**src/rtl/tnn_feature_sequencer.sv**
```systemverilog
// tnn_feature_sequencer: collects a 7-feature frame over valid/ready, holds it on the
// classifier inputs for a settle window, captures the result bit and keeps
// saturating accuracy-monitoring counters.
module tnn_feature_sequencer #(
  parameter int unsigned SETTLE_CYCLES = 1,
  parameter int unsigned CNT_W         = 16
) (
  input  logic             clk,
  input  logic             rst,
  input  logic             feat_valid,
  output logic             feat_ready,
  input  logic [1:0]       feat_data,
  input  logic             feat_last,
  output logic [1:0]       cls_a,
  output logic [1:0]       cls_b,
  output logic [1:0]       cls_c,
  output logic [1:0]       cls_d,
  output logic [1:0]       cls_e,
  output logic [1:0]       cls_f,
  output logic [1:0]       cls_g,
  input  logic             cls_out,
  output logic             res_valid,
  input  logic             res_ready,
  output logic             res_data,
  output logic             frame_err,
  input  logic             clr_stats,
  output logic [CNT_W-1:0] sample_cnt,
  output logic [CNT_W-1:0] pos_cnt
);

  localparam int unsigned N_FEAT   = 7;
  localparam int unsigned IDX_W    = 3;
  localparam int unsigned LAST_IDX = N_FEAT - 1;
  localparam int unsigned SET_W    = $clog2(SETTLE_CYCLES + 1);
  localparam logic [CNT_W-1:0] CNT_MAX = {CNT_W{1'b1}};

  typedef enum logic [1:0] {
    S_LOAD = 2'd0,
    S_EVAL = 2'd1,
    S_OUT  = 2'd2
  } state_t;

  state_t             state_q, state_d;
  logic [IDX_W-1:0]   idx_q, idx_d;
  logic [SET_W-1:0]   settle_q, settle_d;
  logic [1:0]         slot_q [N_FEAT];
  logic               wr_en;
  logic               capture;
  logic               err_d;
  logic               handshake;

  // Ready is held low while reset is asserted so nothing is accepted in that cycle.
  assign feat_ready = (state_q == S_LOAD) & ~rst;
  assign handshake  = feat_valid & feat_ready;

  // Next-state, slot write enable, capture strobe and framing-error decode.
  always_comb begin
    state_d  = state_q;
    idx_d    = idx_q;
    settle_d = settle_q;
    wr_en    = 1'b0;
    capture  = 1'b0;
    err_d    = 1'b0;
    case (state_q)
      S_LOAD: begin
        if (handshake) begin
          wr_en = 1'b1;
          if (idx_q == IDX_W'(LAST_IDX)) begin
            idx_d = '0;
            if (feat_last) begin
              state_d  = S_EVAL;
              settle_d = SET_W'(SETTLE_CYCLES);
            end else begin
              err_d = 1'b1;
            end
          end else if (feat_last) begin
            idx_d = '0;
            err_d = 1'b1;
          end else begin
            idx_d = idx_q + IDX_W'(1);
          end
        end
      end
      S_EVAL: begin
        settle_d = settle_q - SET_W'(1);
        if (settle_q == SET_W'(1)) begin
          capture = 1'b1;
          state_d = S_OUT;
        end
      end
      S_OUT: begin
        if (res_ready) begin
          state_d = S_LOAD;
        end
      end
      default: state_d = S_LOAD;
    endcase
  end

  // State register.
  always_ff @(posedge clk) begin
    if (rst) begin
      state_q <= S_LOAD;
    end else begin
      state_q <= state_d;
    end
  end

  // Frame index, settle counter, feature slots and result register.
  always_ff @(posedge clk) begin
    if (rst) begin
      idx_q     <= '0;
      settle_q  <= '0;
      res_valid <= 1'b0;
      res_data  <= 1'b0;
      frame_err <= 1'b0;
      for (int i = 0; i < N_FEAT; i++) begin
        slot_q[i] <= '0;
      end
    end else begin
      idx_q     <= idx_d;
      settle_q  <= settle_d;
      frame_err <= err_d;
      for (int i = 0; i < N_FEAT; i++) begin
        if (wr_en && (idx_q == IDX_W'(i))) begin
          slot_q[i] <= feat_data;
        end
      end
      if (capture) begin
        res_valid <= 1'b1;
        res_data  <= cls_out;
      end else if ((state_q == S_OUT) && res_ready) begin
        res_valid <= 1'b0;
      end
    end
  end

  // Saturating statistics counters; clear takes priority over a capture.
  always_ff @(posedge clk) begin
    if (rst || clr_stats) begin
      sample_cnt <= '0;
      pos_cnt    <= '0;
    end else if (capture) begin
      if (sample_cnt != CNT_MAX) begin
        sample_cnt <= sample_cnt + CNT_W'(1);
      end
      if (cls_out && (pos_cnt != CNT_MAX)) begin
        pos_cnt <= pos_cnt + CNT_W'(1);
      end
    end
  end

  assign cls_a = slot_q[0];
  assign cls_b = slot_q[1];
  assign cls_c = slot_q[2];
  assign cls_d = slot_q[3];
  assign cls_e = slot_q[4];
  assign cls_f = slot_q[5];
  assign cls_g = slot_q[6];

endmodule
```
**config.mk**
```make
export PLATFORM = asap7
export DESIGN_NAME = tnn_feature_sequencer
export DESIGN_NICKNAME = d
export VERILOG_FILES = /design/src/rtl/tnn_feature_sequencer.sv
export SDC_FILE = /design/constraint.sdc
export NUM_CORES = 1
export LEC_CHECK = 0
export BUFFER_PORTS_ARGS = -buffer_cell BUFx2_ASAP7_75t_R
export CAP_MARGIN = 20
export CORE_MARGIN = 1.2
export CORE_UTILIZATION = 40
export CORNER = TC
export DETAILED_ROUTE_END_ITERATION = 10
export HOLD_SLACK_MARGIN = 6.0
export SLEW_MARGIN = 5
export SYNTH_ARGS = -nofsm -noshare
export SYNTH_HDL_FRONTEND = slang
export SYNTH_SLANG_ARGS = --single-unit
export TNS_END_PERCENT = 20
```
**constraint.sdc**
```tcl
# times in ps, capacitances in fF
create_clock -name clk -period 270 [get_ports clk]
set_clock_uncertainty 20 [all_clocks]
set_input_delay 13.5 -clock clk [delete_from_list [all_inputs] [get_ports clk]]
set_output_delay 13.5 -clock clk [all_outputs]
set_load 1 [all_outputs]
```
==> results.yml <==
floorplan:
  num_io_pins: 59
  rows: 36
  dieArea_um2: 152
  die_w_um: 12.3
  initial_core_util_pct: 41.1
  coreArea_um2: 96.1
  dieHeight_um: 12.3
synthesis:
  synth_ff_type: "DFFHQNx1"
  syn_area_um2: 39.5
  yosys_warnings: 1
  synth_top_area_cell: "DFFHQNx1"
  synth_most_common_cell: "INVx1"
  yosysSeqAreaShare_pct: 40.7
  synth_seq_cells: 55
  synthCells: 314
  netlist_top_cells_count: "62 x INVx1, 55 x DFFHQNx1, 18 x AND2x2"
  async_reset_ff_share_pct: 0
  synth_area_leaders: "DFFHQNx1 41%, INVx1 6.9%, NOR3x1 4.1%"
  synth.distinct_cells: 30
  syn-num-nets: 323
  synth_top_cell_area_share_pct: 40.7
  avgSynthCellArea_um2: 0.126
grt:
  grt_overflow: 0
  grt_max_degree: 18
  grt_pass1_wl_um: 1340
  grt_pass1_vias: 3046
  grt_usage_pct: 6.64
worst_setup_path:
  crit_type: "flip-flop to flip-flop"
  reg2reg_to: "pos_cnt[14]"
  r2r_cells: 5
  crit_path_start_kind: "flip-flop"
  r2r_slack_ps: -13
  critical_path_required_ps: 297
  endpoint_kind: "flip-flop"
  arrival_ps: 310
  reg2reg_from: "pos_cnt[0]"
  crit_fanout: 7
drt:
  postRouteAntennaNets: 0
  route.vias.total: 3096
  drc_errors: 0
  drtIter0Drc: 28
  first_pass_iters: 2
  post_drt_wl_per_cell_um: 1.53
  viasPerCell: 5.90
  routed_wirelength_um: 801
sta:
  setup_violations: 18
  max-slew-margin-rel_pct: 78.7
  worstMarginPinSlew_ps: 68.3
  timing.final.ws_setup_ps: -13.0
  rsz0062_at_grt: "true"
  fin_crit_sh_pct: 105
  final_max_slew_viol_count: 0
  fmax_ghz: 3.53
  hold_viol_final: 0
  period_minus_slack_ps: 283
power:
  leakage_nw: 57.4
  p_sw_share_pct: 23.4
  combPwrFrac_pct: 7.6
  pwr-share-clk_pct: 28.8
  peakVddDrop_uv: 2450
  p_sw_mw: 0.0888
  power_density_nw_per_um2: 7160
  pwr-share-seq_pct: 63.5
  p_int_mw: 0.290
flow_run:
  max_cap_viol_count: 0
placed_design:
  place.detailed.hpwl_um: 628
  dp_worst_setup_slack_ps: -15.5
  io_buffers: 58
  dpl_cell_area_um2: 49.8
  gp_congestion: 0.545
clock_tree:
  clock_sinks: 55
  cts_buffers: 5
  clkLatencyLatePin_ps: 59
  clkSlewWorstSetupHoldPaths_ps: 48
  cts_tree: "built"
  clockBufferDepth: 2
  root_buffer: "BUFx2"
  htreeDepth: 2
final_layout:
  fin_area_um2: 53.0
  antenna_cells: 0
  fin_util_pct: 55.1
  layout.nets: 461
  area_delta_synth_final_pct: 34.2
  drive_above_1_share_pct: 47.7
min_path:
  hold_class: "input pin to flip-flop"
  worstHoldEndpoint: "slot_q[0][1]"
  holdPathStages: 5
  hold_path.startpoint: "feat_data[1]"
outcome:
  outcome: "complete, but fails checks"
  violations: "setup timing"
area by class of cell:
cell class / count / area, µm²
tap: 72 / 2.10
multi-input combinational: 189 / 20.4
sequential: 55 / 16.1
fill: 541 / 43.1
inverter: 62 / 2.71
timing repair buffer: 139 / 11.1
clock buffer: 8 / 0.671
timing repair:
item | CTS | global route
hold buffers | 25 | 1
setup endpoints to repair | 18 | 33
pin swaps | 9 | 13
endpoints found under the hold margin | 44 | 2
setup buffers | 1 | 2
gates resized for setup | 3 | 3
cells in the final DEF, fill, tap and decap left out, types with 7 or more instances in the layout:
cell	instances
AND2x2	18
AND3x1	10
AND4x1	8
AO21x1	15
AOI21x1	7
BUFx2	90
BUFx3	53
DFFHQNx1	54
INVx1	62
NAND2x1	10
NOR2x1	14
NOR3x1	10
OA211x2	9
OA21x2	15
OAI21x1	10
OR3x1	15
OR4x1	9
XNOR2x2	8
registers in the layout, summed over array words and instances, names as in the netlist:
signal,count
res_data,1
sample_cnt,16
settle_q,1
idx_q,3
res_valid,1
slot_q,14
state_q,2
frame_err,1
pos_cnt,16
kinds of logic after synthesis:
kind of cell	count (synthesis)	synth area share, %
simple gates	117	29.4
buf+inv	70	8.43
compound gates	58	15.6
flops	55	40.7
xor+xnor	14	5.91
routing by layer:
layer / part of all wire, % / GRT usage, % / vias up / wire, µm
M1: - / - / 1307 / -
M2: 39 / 14.1 / 1606 / 314
M3: 50 / 14.1 / 148 / 398
M4: 7.5 / 2.24 / 35 / 60
M5: 3.4 / 1.68 / 0 / 27
M6: 0 / 0 / 0 / 0
M7: 0 / 0 / - / 0
power by group through the flow:
stage | registers, mW | clock network, mW | logic, mW
floorplan | 0.252 | 0 | 0.0148
global placement | 0.252 | 0 | 0.0231
detailed placement | 0.252 | 0 | 0.0232
CTS | 0.241 | 0.112 | 0.0289
global route | 0.241 | 0.118 | 0.0306
finish | 0.241 | 0.109 | 0.0289
worst max-delay path, stage by stage (launching register included):
cell and delay [ps]:
DFFHQNx1 62, OR5x1 53, OR3x2 47, OR3x2 46, OAI21x1 15, AND3x2 28
worst max-delay path by stage:
stage / start / to / slack, ps / cells past startpoint
after global placement: sample_cnt[11] / sample_cnt[4] / -12 / 5
final: pos_cnt[0] / pos_cnt[14] / -13 / 5
after floorplan: pos_cnt[1] / pos_cnt[14] / -20 / 5
after global routing: sample_cnt[11] / sample_cnt[5] / -20 / 5
after detailed placement: sample_cnt[11] / sample_cnt[4] / -16 / 5
after CTS: pos_cnt[4] / pos_cnt[14] / -13 / 5
through the flow:
step	std cells	hold slack [ps]	TNS, ps	total power [mW]
global route	525	6.78	-254	0.390
finish	525	8.77	-117	0.379
CTS	522	7.25	-112	0.381
global placement	488	28.4	-84.3	0.275
floorplan	314	1.70	-149	0.267
detailed placement	488	29.3	-115	0.275
No activity file was read; power rests on OpenSTA's default activity.
